<file path="src/rtl/mips_pkg.sv">
// Shared MIPS datapath definitions: ALU opcodes and the multiply sequencer state encoding.
package mips_pkg;

  localparam logic [3:0] ALU_ADD = 4'b0000;
  localparam logic [3:0] ALU_SUB = 4'b0010;
  localparam logic [3:0] ALU_AND = 4'b0100;
  localparam logic [3:0] ALU_OR  = 4'b0101;
  localparam logic [3:0] ALU_NOR = 4'b0110;
  localparam logic [3:0] ALU_XOR = 4'b0111;
  localparam logic [3:0] ALU_SLL = 4'b1000;
  localparam logic [3:0] ALU_SRL = 4'b1001;
  localparam logic [3:0] ALU_SRA = 4'b1010;

  typedef enum logic [2:0] {
    IDLE,
    EVAL,
    ADD,
    SHL,
    SHR,
    DONE
  } seq_state_t;

endpackage

</file>
<file path="src/rtl/alu_mul_sequencer.sv">
// Shift-and-add multiplier (low WIDTH bits) that borrows the shared EX-stage ALU for every step.
// ALU controls are registered on entry to each state, so alu_result is valid for the current state.
module alu_mul_sequencer
  import mips_pkg::*;
#(
  parameter int WIDTH = 32,
  parameter int CNT_W = 6
) (
  input  logic             clk,
  input  logic             rst_n,
  input  logic             start,
  input  logic             flush,
  input  logic [WIDTH-1:0] op_a,
  input  logic [WIDTH-1:0] op_b,
  output logic             busy,
  output logic             done,
  output logic [WIDTH-1:0] result,
  output logic [WIDTH-1:0] alu_a,
  output logic [WIDTH-1:0] alu_b,
  output logic [3:0]       alu_op,
  input  logic [WIDTH-1:0] alu_result
);

  seq_state_t       state;
  logic [WIDTH-1:0] mcand;
  logic [WIDTH-1:0] mplier;
  logic [WIDTH-1:0] product;
  logic [CNT_W-1:0] count;

  always_ff @(posedge clk or negedge rst_n) begin
    if (!rst_n) begin
      state   <= IDLE;
      mcand   <= '0;
      mplier  <= '0;
      product <= '0;
      count   <= '0;
      busy    <= 1'b0;
      done    <= 1'b0;
      result  <= '0;
      alu_op  <= ALU_ADD;
      alu_a   <= '0;
      alu_b   <= '0;
    end else begin
      // ALU controls idle at ADD 0+0 unless the next state needs them.
      done   <= 1'b0;
      alu_op <= ALU_ADD;
      alu_a  <= '0;
      alu_b  <= '0;
      if (flush) begin
        state <= IDLE;
        busy  <= 1'b0;
      end else begin
        case (state)
          IDLE: begin
            if (start) begin
              mcand   <= op_a;
              mplier  <= op_b;
              product <= '0;
              count   <= '0;
              busy    <= 1'b1;
              state   <= EVAL;
            end
          end
          EVAL: begin
            if (mplier == '0 || count == CNT_W'(WIDTH)) begin
              result <= product;
              done   <= 1'b1;
              state  <= DONE;
            end else if (mplier[0]) begin
              alu_a <= product;
              alu_b <= mcand;
              state <= ADD;
            end else begin
              alu_op <= ALU_SLL;
              alu_a  <= mcand;
              alu_b  <= WIDTH'(1);
              state  <= SHL;
            end
          end
          ADD: begin
            product <= alu_result;
            alu_op  <= ALU_SLL;
            alu_a   <= mcand;
            alu_b   <= WIDTH'(1);
            state   <= SHL;
          end
          SHL: begin
            mcand  <= alu_result;
            alu_op <= ALU_SRL;
            alu_a  <= mplier;
            alu_b  <= WIDTH'(1);
            state  <= SHR;
          end
          SHR: begin
            mplier <= alu_result;
            count  <= count + CNT_W'(1);
            state  <= EVAL;
          end
          DONE: begin
            busy  <= 1'b0;
            state <= IDLE;
          end
          default: begin
            busy  <= 1'b0;
            state <= IDLE;
          end
        endcase
      end
    end
  end

endmodule

</file>
<file path="config.mk">
export PLATFORM = ihp-sg13g2
export DESIGN_NAME = alu_mul_sequencer
export DESIGN_NICKNAME = d
export VERILOG_FILES = /design/src/rtl/mips_pkg.sv /design/src/rtl/alu_mul_sequencer.sv
export SDC_FILE = /design/constraint.sdc
export NUM_CORES = 1
export LEC_CHECK = 0
export BUFFER_PORTS_ARGS = -buffer_cell sg13g2_buf_2
export CAP_MARGIN = 40
export CORE_ASPECT_RATIO = 0.5
export CORE_MARGIN = 20
export CORE_UTILIZATION = 45
export CTS_BUF_LIST = sg13g2_buf_16
export DETAILED_ROUTE_END_ITERATION = 12
export PLACE_DENSITY = 0.73
export RECOVER_POWER = 100
export SLEW_MARGIN = 20
export SYNTH_ARGS = -nofsm -noshare
export SYNTH_HDL_FRONTEND = slang
export SYNTH_SLANG_ARGS = --single-unit
export TNS_END_PERCENT = 10
</file>
<file path="constraint.sdc">
create_clock -name clk -period 1.35 [get_ports clk]
set_input_delay 0.135 -clock clk [delete_from_list [all_inputs] [get_ports clk]]
set_output_delay 0.135 -clock clk [all_outputs]
set_load 0.05 [all_outputs]
</file>
# After elaboration in Yosys (flattened, before gate mapping)
# Cells that the tools add are included.
dict set report op_classes {
  bitwise 1
  n_eq_ne 8
  mux 31
  addsub 1
  reduce_logical 13
}
# op count
set ops {}
lappend ops {{$mux 32} 9}
lappend ops {{$pmux 32 s2} 4}
lappend ops {{$pmux 32 s3} 1}
lappend ops {{$logic_not 32->1} 1}
lappend ops {{$pmux 3 s5} 1}
lappend ops {{$mux 4} 3}
lappend ops {{$pmux 4 s3} 1}
lappend ops {{$pmux 6 s2} 1}
lappend ops {{$reduce_and 3->1} 4}
lappend ops {{$mux 3} 3}
lappend ops {{$add 6x1->6 const B} 1}
lappend ops {{$eq 3x2->1 const B} 2}
lappend ops {{$eq 6x6->1 const B} 1}
lappend ops {{$mux 1} 6}
lappend ops {{$mux 6} 1}
lappend ops {{$reduce_bool 2->1} 3}
lappend ops {{$reduce_or 4->1} 1}
lappend ops {{$eq 3x1->1 const B} 1}
lappend ops {{$eq 3x3->1 const B} 1}
lappend ops {{$logic_not 3->1} 1}
lappend ops {{$ne 3x3->1 const B} 1}
lappend ops {{$ne 2x1->1 const B} 1}
lappend ops {{$ne 2x2->1 const B} 1}
lappend ops {{$pmux 1 s2} 1}
lappend ops {{4 further kinds} 4}
dict set report word_totals {
  out_inout_bits 102
  elab_cells 65
  input_bits 100
  register_bits 207
}

# Longest topological paths before layout
# Gate-level depths: netlist of the first run.
dict set report logic_depth {
  depth_word 5
  mapped_depth 9
  depth_no_buf 5
}

# Worst setup path after synthesis of the first run
# OpenSTA, ideal clock, no wires.
dict set report synth_path {
  kind {register -> register}
  startpoint {register mplier[0]}
  endpoint {register result[10]}
  path_stages_with_launch 8
  setup_ns 0.121
  path_buffers 2
  required_time_ns 1.229
  synth_period_minus_slack_ns 1.154
  path_slack_ns 0.196
  t_arrival_ns 1.033
  cell_sequence {dfrbpq_1 > nor4_1 > and4_2 > a21oi_2 > or2_2 > buf_8 > buf_16 > mux2_1}
}
dict set report synth_via {
  elab_chain_len 3
}
# item line
set synth_lines {}
lappend synth_lines {{start, declared} alu_mul_sequencer.sv:26} ;# logic [WIDTH-1:0] mplier;
lappend synth_lines {{start signal, assigned} alu_mul_sequencer.sv:57} ;# mplier <= op_b;
lappend synth_lines {{start signal, assigned} alu_mul_sequencer.sv:95} ;# mplier <= alu_result;
lappend synth_lines {{$logic_not 32->1} alu_mul_sequencer.sv:65} ;# if (mplier == '0 || count == CNT_W'(WIDTH)) begin
lappend synth_lines {{$logic_or 1x1->1} alu_mul_sequencer.sv:65}
lappend synth_lines {{$reduce_and 3->1 (no source line)} --}
lappend synth_lines {{end signal, assigned} alu_mul_sequencer.sv:66} ;# result <= product;
lappend synth_lines {{end, declared} alu_mul_sequencer.sv:17} ;# output logic [WIDTH-1:0] result,
# No other way between the ends.
# A chain may end at the register's enable or synchronous reset.

# Worst setup path in the final report of the first run
dict set report layout_path {
  startpoint {register mplier[20]}
  endpoint {register result[25]}
}
# The elaborated chain is that of the path after synthesis.

==> impl_metrics.toml, run 1 <==
[status]
status = "complete, but fails checks"
violations = "negative setup slack"

[critical_path]
cp-start-kind = "flop"
crit_fanout = 8
r2r_cells = 6
arrival_ps = 1490
r2r_start = "mplier[20]"
r2r_setup_slack_ps = -20
cp_data_required_time_ps = 1470
critPathCaptureType = "flop"
reg2reg_to = "result[25]"
path_class = "reg -> reg"

[global_route]
grt_pass1_vias = 7801
grt_overflow = 0
groute.usage.overall_pct = 9.236
antenna_found_initial = 0
grt_first_pass_wirelength_um = 59410
grt_start_max_net_pins = 9

[detailed_routing]
drt_first_iter_violations = 422
routed_wl_um = 39910
dr.pass1.iters = 5
vias_per_cell = 6.366
wl_metal2_um = 22610
wl_metal4_um = 1790
drc = 0
drtAntennaViolNets = 0
wire_per_inst_um = 33.23
vias = 7646
dr_wl_metal3_um = 15510

[min_path]
hold_path_class = "in -> reg"
holdPathEnd = "busy"
holdPathStages = 2
worst_hold_startpoint = "flush"

[floorplan]
core_sq_mm = 0.03588
ios = 202
start_util_pct = 46.25
dieArea_sq_mm = 0.05477
nWellTaps = 0
die_y_um = 175.8
die_w_um = 311.6
std_cell_rows = 35

[timing]
setup_viol = 12
drv_slew = 0
max_slew.worst_pin.slew_ps = 276.0
fmax_mhz = 730.5
hold_viol = 0
period_needed_ps = 1369
rsz0062_at_grt = "yes"
fanout_violations = 0
setup_ws_ps = -18.86
fin_crit_sh_pct = 101.4
fin_worst_skew_ps = 6.646
hold_ws_ps = 62.47
slew-limit-headroom_pct = 88.99

[cts]
h-tree-depth = 2
clockBufferDepth = 3
insertion_delay_ps = 240
clock-root-buffer = "buf_16"
hold_buffers = 0
cts_buffers = 31
cts_tree = "done"
clkTransAtPathRegs_ps = 20
clock-sinks = 205

[synth]
yosysSeqAreaShare_pct = 60.53
synth_cells = 864
synth_flop_cell = "dfrbpq_1"
ys_warn_count = 1
synth_compound_area_share_pct = 11.97
synth_cell_types = 35
synth-simple-area-share_pct = 16.11
synth-seq-cells = 205
synth_comb_area_leader = "simple AND/OR/NAND/NOR gates"
synth.avg_cell_area_sq_um = 19.21
muxShareOfSynthArea_pct = 3.609
synthXorXnorAreaFrac_pct = 0.2624
netlist_area_sq_mm = 0.01659

[power]
switching_share_pct = 21.42
internal_power_mw = 14.13
power_density_mw_per_mm2 = 883.5
comb_power_share_pct = 12.2
power_frac_seq_pct = 58.2
p_leak_nw = 1118
power_mw = 17.98
clkPwrFrac_pct = 29.7
ir_drop_v = 0.01067
p_switching_mw = 3.852

[flow_run]
maxCapViolCount = 0

[placed_design]
gp_congestion = 0.4900
post-place-cells = 1163
io_buffer_count = 199
dp_slack_ps = -76.40
hpwl_um = 31780

[layout]
fillCellCount = 1854
n_antenna_cell = 0
most-common-layout-cells = "227 x buf_1, 201 x dfrbpq_1, 124 x buf_2"
finalNonFillerCells = 1201
layout.nets = 1300
layout_commonest_cell = "buf_1"
drive_gt1_share_pct = 16.82
area_growth_pct = 22.64
[metrics by stage]
step                setup TNS (ps)  util (%)  instance area, sq um
finish                      -90.92     56.72                 20350
global route                 -1402     56.72                 20350
CTS                         -19.72     57.21                 20530
detailed placement           -1592     52.84                 18960
global placement            -740.9     52.82                 18950
floorplan                        0         -                 16600
[synthesized netlist by cell type (11+ instances only)]
cell / instances / area [sq um]
dfrbpq_1: 205 / 10040
a21oi_1: 97 / 880.0
and2_1: 96 / 870.9
nand2_1: 73 / 529.8
a22oi_1: 65 / 705.2
nand3_1: 65 / 589.7
nor2_1: 41 / 297.6
o21ai_1: 41 / 372.0
inv_1: 37 / 201.4
mux2_1: 33 / 598.8
buf_1: 26 / 188.7
buf_2: 17 / 154.2
buf_4: 11 / 159.7
[layout make-up]
cell class | instances | area [sq um] | area share [%]
inverters | 38 | 208.7 | 1.025
flip-flops and latches | 205 | 10050 | 49.38
repair buffers | 372 | 3195 | 15.70
clock inverters | 1 | 10.89 | 0.05349
multi-input cells | 550 | 5376 | 26.42
tie cells | 2 | 14.52 | 0.07132
clock buffers | 33 | 1497 | 7.355
[sequential cells by signal (all words and copies together) (netlist names)]
register	cells
done	1
alu_op	2
alu_a	32
mcand	32
busy	1
state	3
mplier	32
result	32
count	6
alu_b	32
product	32
[critical path, cell delays in order, from the launching register on]
cell,delay (ps)
dfrbpq_1,200
nor4_2,190
and4_2,250
a21oi_2,70
or2_2,250
buf_8,140
mux2_1,140
[worst max path at each step]
stage | from | endpoint
after global routing | mplier[20] | result[25]
after detailed placement | mplier[7] | result[25]
final | mplier[20] | result[25]
after CTS | mplier[7] | result[3]
after floorplan | mplier[0] | result[10]
after global placement | mplier[7] | result[25]
[routing by layer]
layer,vias up,global-route usage [%],share of wire (%)
Metal4,0,0.4425,4.5
Metal3,249,13.12,39
Metal2,3589,24.80,57
Metal1,3808,-,-
Metal5,-,0,0
[cells by family (layout without fill, tap and decap cells)]
logic type | after synthesis | in the layout
AOI/OAI and AO/OA | 205 | 205
xor gates and xnor gates | 3 | 3
buffers and inverters | 108 | 444
DFF | 205 | 205
muxes | 33 | 33
other | 1 | 2
and+or+nand+nor | 309 | 309
[what timing repair did]
item | in CTS | in global routing
setup endpoints to repair | 30 | 67
hold endpoints to repair | 0 | 0
setup buffers | 1 | 3
resized for setup | 5 | 20
pin swaps | 1 | 4
[power groups by stage]
stage / Combinational (mW) / Clock, mW / Sequential [mW]
CTS: 2.25 / 5.34 / 10.4
detailed placement: 2.22 / 0 / 10.5
finish: 2.19 / 5.34 / 10.5
global route: 2.39 / 5.53 / 10.5
global placement: 2.17 / 0 / 10.4
floorplan: 1.04 / 0 / 10.6
(Power assumes the default switching activity.)
==> run 2, diff against run 1 <==
==> constraint.sdc (replaced) <==
create_clock -name clk -period 1.5 [get_ports clk]
set_input_delay 0.15 -clock clk [delete_from_list [all_inputs] [get_ports clk]]
set_output_delay 0.15 -clock clk [all_outputs]
set_load 0.05 [all_outputs]
==> impl_metrics.toml, run 2 (synthesis results as in run 1) <==
[status]
status = "finished clean"

[global_route]
grt_pass1_vias = 7509
groute.usage.overall_pct = 9.056
grt_overflow = 0
antenna_found_initial = 0
grt_start_max_net_pins = 9
grt_first_pass_wirelength_um = 58230

[cts]
clockBufferDepth = 3
cts_buffers = 31
cts_tree = "done"
clock-root-buffer = "buf_16"
clkTransAtPathRegs_ps = 20
insertion_delay_ps = 240
hold_buffers = 0
clock-sinks = 205
h-tree-depth = 2

[critical_path]
critPathSlowestCell = "and4_2"
cp-start-kind = "flop"
crit_fanout = 8
path_class = "reg -> reg"
slowest_delay_ps = 230
arrival_ps = 1530
cp_data_required_time_ps = 1620
r2r_start = "mplier[24]"
path_cells = "nor4_2, and4_2, a21oi_2, or2_2, buf_1, mux2_1"
critPathCaptureType = "flop"
critical_path.startpoint = "mplier[24]"

[layout]
drive_gt1_share_pct = 15.61
layout.nets = 1271
n_antenna_cell = 0
finalNonFillerCells = 1172
fillCellCount = 1864
seq_area_sq_mm = 0.01004
area_growth_pct = 20.45
layout_commonest_cell = "buf_1"
multi_input_area_sq_mm = 0.005362
most-common-layout-cells = "211 x buf_1, 205 x dfrbpq_1, 116 x buf_2"

[floorplan]
nWellTaps = 0
ios = 202
die_w_um = 311.6
std_cell_rows = 35
die_y_um = 175.8
start_util_pct = 46.25
core_sq_mm = 0.03588
dieArea_sq_mm = 0.05477

[timing]
drv_slew = 0
max_slew.worst_pin.slew_ps = 263.5
period_needed_ps = 1405
hold_ws_ps = 67.31
fin_worst_skew_ps = 5.248
setup_viol = 0
fmax_mhz = 711.9
hold_viol = 0
slew-limit-headroom_pct = 89.49
fanout_violations = 0
fin_crit_sh_pct = 93.65

[detailed_routing]
drtAntennaViolNets = 0
routed_wl_um = 39050
wire_per_inst_um = 33.32
drc = 0
vias = 7475
wl_metal4_um = 1423
dr_wl_metal3_um = 15000
dr.pass1.iters = 4
drt_first_iter_violations = 438
wl_metal2_um = 22630
vias_per_cell = 6.378

[min_path]
worst_hold_startpoint = "flush"
hold_path_class = "in -> reg"

[power]
ir_drop_v = 0.008430
power_density_mw_per_mm2 = 802.6
p_leak_nw = 1139

[placed_design]
gp_congestion = 0.4888
hpwl_um = 30920
post-place-cells = 1136
io_buffer_count = 199

[flow_run]
maxCapViolCount = 0
==> run 2: final cells by class <==
| cell class | instances | share of cell area (%) |
|---|---|---|
| Sequential cell | 205 | 50.25 |
| Multi-Input combinational cell | 550 | 26.82 |
| Timing Repair Buffer | 343 | 14.27 |
| Clock buffer | 33 | 7.489 |
| Inverter | 38 | 1.044 |
| Tie cell | 2 | 0.07262 |
| Clock inverter | 1 | 0.05447 |
==> run 2: what timing repair did <==
| item | 4_1_cts | 5_1_grt |
|---|---|---|
| setup buffers | 0 | 2 |
| endpoints found under the setup margin | 0 | 86 |
| resized for setup | 0 | 10 |
| endpoints found under the hold margin | 0 | 0 |
==> run 2: where the power goes <==
| part | internal, mW | switching (mW) |
|---|---|---|
| Sequential | 8.84 | 0.605 |
| Clock | 3.20 | 1.59 |
| Combinational | 0.598 | 1.20 |
==> run 2: final timing paths <==
check                                 end  slack, ps  cells after the start
worst max-delay path            result[2]        100                      6
worst min-delay path                 busy         70                      2
worst max register to register  result[2]        100                      6
worst min register to register  alu_b[15]        300                      1
max in group asynchronous        alu_b[0]        480                      4
min in group asynchronous       mcand[15]        430                      2
==> run 2: layer usage <==
layer	vias to the layer above	global-route usage, %	share of wire (%)
Metal1	3750	-	-
Metal2	3492	24.87	58
Metal3	233	12.67	38
Metal4	0	0.1343	3.6
Metal5	-	0	0
==> run 2: worst max-delay path: cells and delay by family (launching register included) <==
family | cells | cell delay, ps
simple gates | 3 | 680
buf+inv | 1 | 160
compound gates | 1 | 70
mux | 1 | 160
flops | 1 | 210
==> run 2: metrics by stage <==
| step | power [mW] | setup WS, ps | setup TNS, ps | utilization (%) | area, sq um |
|---|---|---|---|---|---|
| floorplan | 10.50 | 346.2 | 0 | - | 16600 |
| global placement | 11.20 | 43.42 | 0 | 51.81 | 18590 |
| detailed placement | 11.29 | 18.14 | 0 | 51.83 | 18600 |
| CTS | 16.06 | 3.689 | 0 | 56.04 | 20110 |
| global route | 16.51 | -18.44 | -60.64 | 55.71 | 19990 |
| finish | 16.04 | 95.29 | 0 | 55.71 | 19990 |
==> run 3, diff against run 2 <==
--- a/config.mk
+++ b/config.mk
@@ -5,7 +5,7 @@
 export SDC_FILE = /design/constraint.sdc
 export NUM_CORES = 1
 export LEC_CHECK = 0
-export BUFFER_PORTS_ARGS = -buffer_cell sg13g2_buf_2
+export BUFFER_PORTS_ARGS = -buffer_cell sg13g2_buf_4
 export CAP_MARGIN = 40
 export CORE_ASPECT_RATIO = 0.5
 export CORE_MARGIN = 20
==> impl_metrics.toml, run 3 (synthesis results as in run 1) <==
[critical_path]
path_class = "reg -> reg"
critPathCaptureType = "flop"
cp_data_required_time_ps = 1620
crit_fanout = 8
arrival_ps = 1580
cp-start-kind = "flop"

[timing]
fin_crit_sh_pct = 97.27
fanout_violations = 0
slew-limit-headroom_pct = 88.87
period_needed_ps = 1459
setup_viol = 0
drv_slew = 0
hold_viol = 0
rsz0062_at_grt = "no"
max_slew.worst_pin.slew_ps = 279.2
fmax_mhz = 685.4
setup_tns_ps = 0
setup_ws_ps = 40.92
fin_worst_skew_ps = 5.104

[floorplan]
die_y_um = 175.8
std_cell_rows = 35
core_sq_mm = 0.03588
dieArea_sq_mm = 0.05477
die_w_um = 311.6
nWellTaps = 0
start_util_pct = 46.25
ios = 202

[power]
power_density_mw_per_mm2 = 786.3
power_mw = 16.06
p_leak_nw = 1121
ir_drop_v = 0.01213

[layout]
n_antenna_cell = 0
multi_input_area_sq_mm = 0.005320
final_util_pct = 56.92
seq_area_sq_mm = 0.01004
fillCellCount = 1840
area_growth_pct = 23.06
drive_gt1_share_pct = 13.82
most-common-layout-cells = "227 x buf_1, 205 x dfrbpq_1, 102 x buf_4"
layout_commonest_cell = "buf_1"
design_area_sq_mm = 0.02042
layout.nets = 1271

[detailed_routing]
wire_per_inst_um = 33.04
drtAntennaViolNets = 0
drt_first_iter_violations = 433
wl_metal2_um = 22700
routed_wl_um = 38730
vias_per_cell = 6.288
vias = 7370
drc = 0
dr_wl_metal3_um = 14880
wl_metal4_um = 1114
dr.pass1.iters = 5

[global_route]
grt_overflow = 0
metal3_usage_pct = 12.50
groute.usage.overall_pct = 9.004
grt_use_metal2_pct = 24.99
antenna_found_initial = 0
grt_pass1_vias = 7550
top_usage_layer = "Metal2"
grt_start_max_net_pins = 9
grt_first_pass_wirelength_um = 57760
metal4_usage_pct = 0

[cts]
cts_tree = "done"
clkTransAtPathRegs_ps = 30
h-tree-depth = 2
clock-sinks = 205
cts_buffers = 31
clockBufferDepth = 3
postCtsSetupBuffers = 0
insertion_delay_ps = 240
clock-root-buffer = "buf_16"
post_cts_resized = 0
hold_buffers = 0

[flow_run]
maxCapViolCount = 0

[placed_design]
hpwl_um = 31000
gp_congestion = 0.4875
dp_slack_ps = 38.70
place_area_sq_mm = 0.01966
io_buffer_count = 199

[status]
status = "finished clean"

[min_path]
hold_path_class = "in -> reg"
-- run 3: changes by cell type in the layout (fill, tap and decap cells not counted), moves of 3 or more --
cell / before / now
nor4_1: 4 / 7
buf_1: 211 / 227
buf_2: 116 / 9
nor4_2: 5 / 2
buf_4: 12 / 102
-- run 3: area by class of cell --
cell class,count,share of cell area (%)
flip-flops and latches,205,49.18
repair buffers,343,16.29
clock inverters,1,0.05331
clock buffers,33,7.330
multi-input cells,550,26.05
tie cells,2,0.07108
inverters,38,1.022
-- run 3: path summary, 6_finish.rpt --
path | startpoint | to | cells past startpoint | slack [ps]
setup / recovery | mplier[20] | result[16] | 7 | 40
hold reg to reg | mcand[10] | alu_b[10] | 1 | 300
min in group asynchronous | rst_n | alu_b[18] | 2 | 380
setup reg to reg | mplier[20] | result[16] | 7 | 40
hold / removal | flush | busy | 2 | 50
max in group asynchronous | rst_n | result[30] | 4 | 540
-- run 3: power breakdown --
part,internal [mW],switching [mW]
clock network,3.20,1.59
logic,0.628,1.20
registers,8.84,0.596
-- run 3: critical path, stage by stage, from the launching register on --
cell and delay [ps]:
dfrbpq_1 200, nor4_1 260, and4_2 250, a21oi_1 100
or2_2 160, buf_1 100, buf_4 120, mux2_1 140
-- run 3: routing by layer --
metal | part of all wire [%] | vias to the layer above
Metal5 | 0.090 | -
Metal4 | 2.9 | 2
Metal3 | 38 | 196
Metal2 | 59 | 3420
Metal1 | - | 3752
-- run 3: metrics by stage --
step | std cells | hold slack (ps)
finish | 1172 | 49.52
global route | 1172 | 32.14
CTS | 1172 | 30.72
detailed placement | 1138 | 292.6
global placement | 1138 | 291.6
floorplan | 865 | 247.0
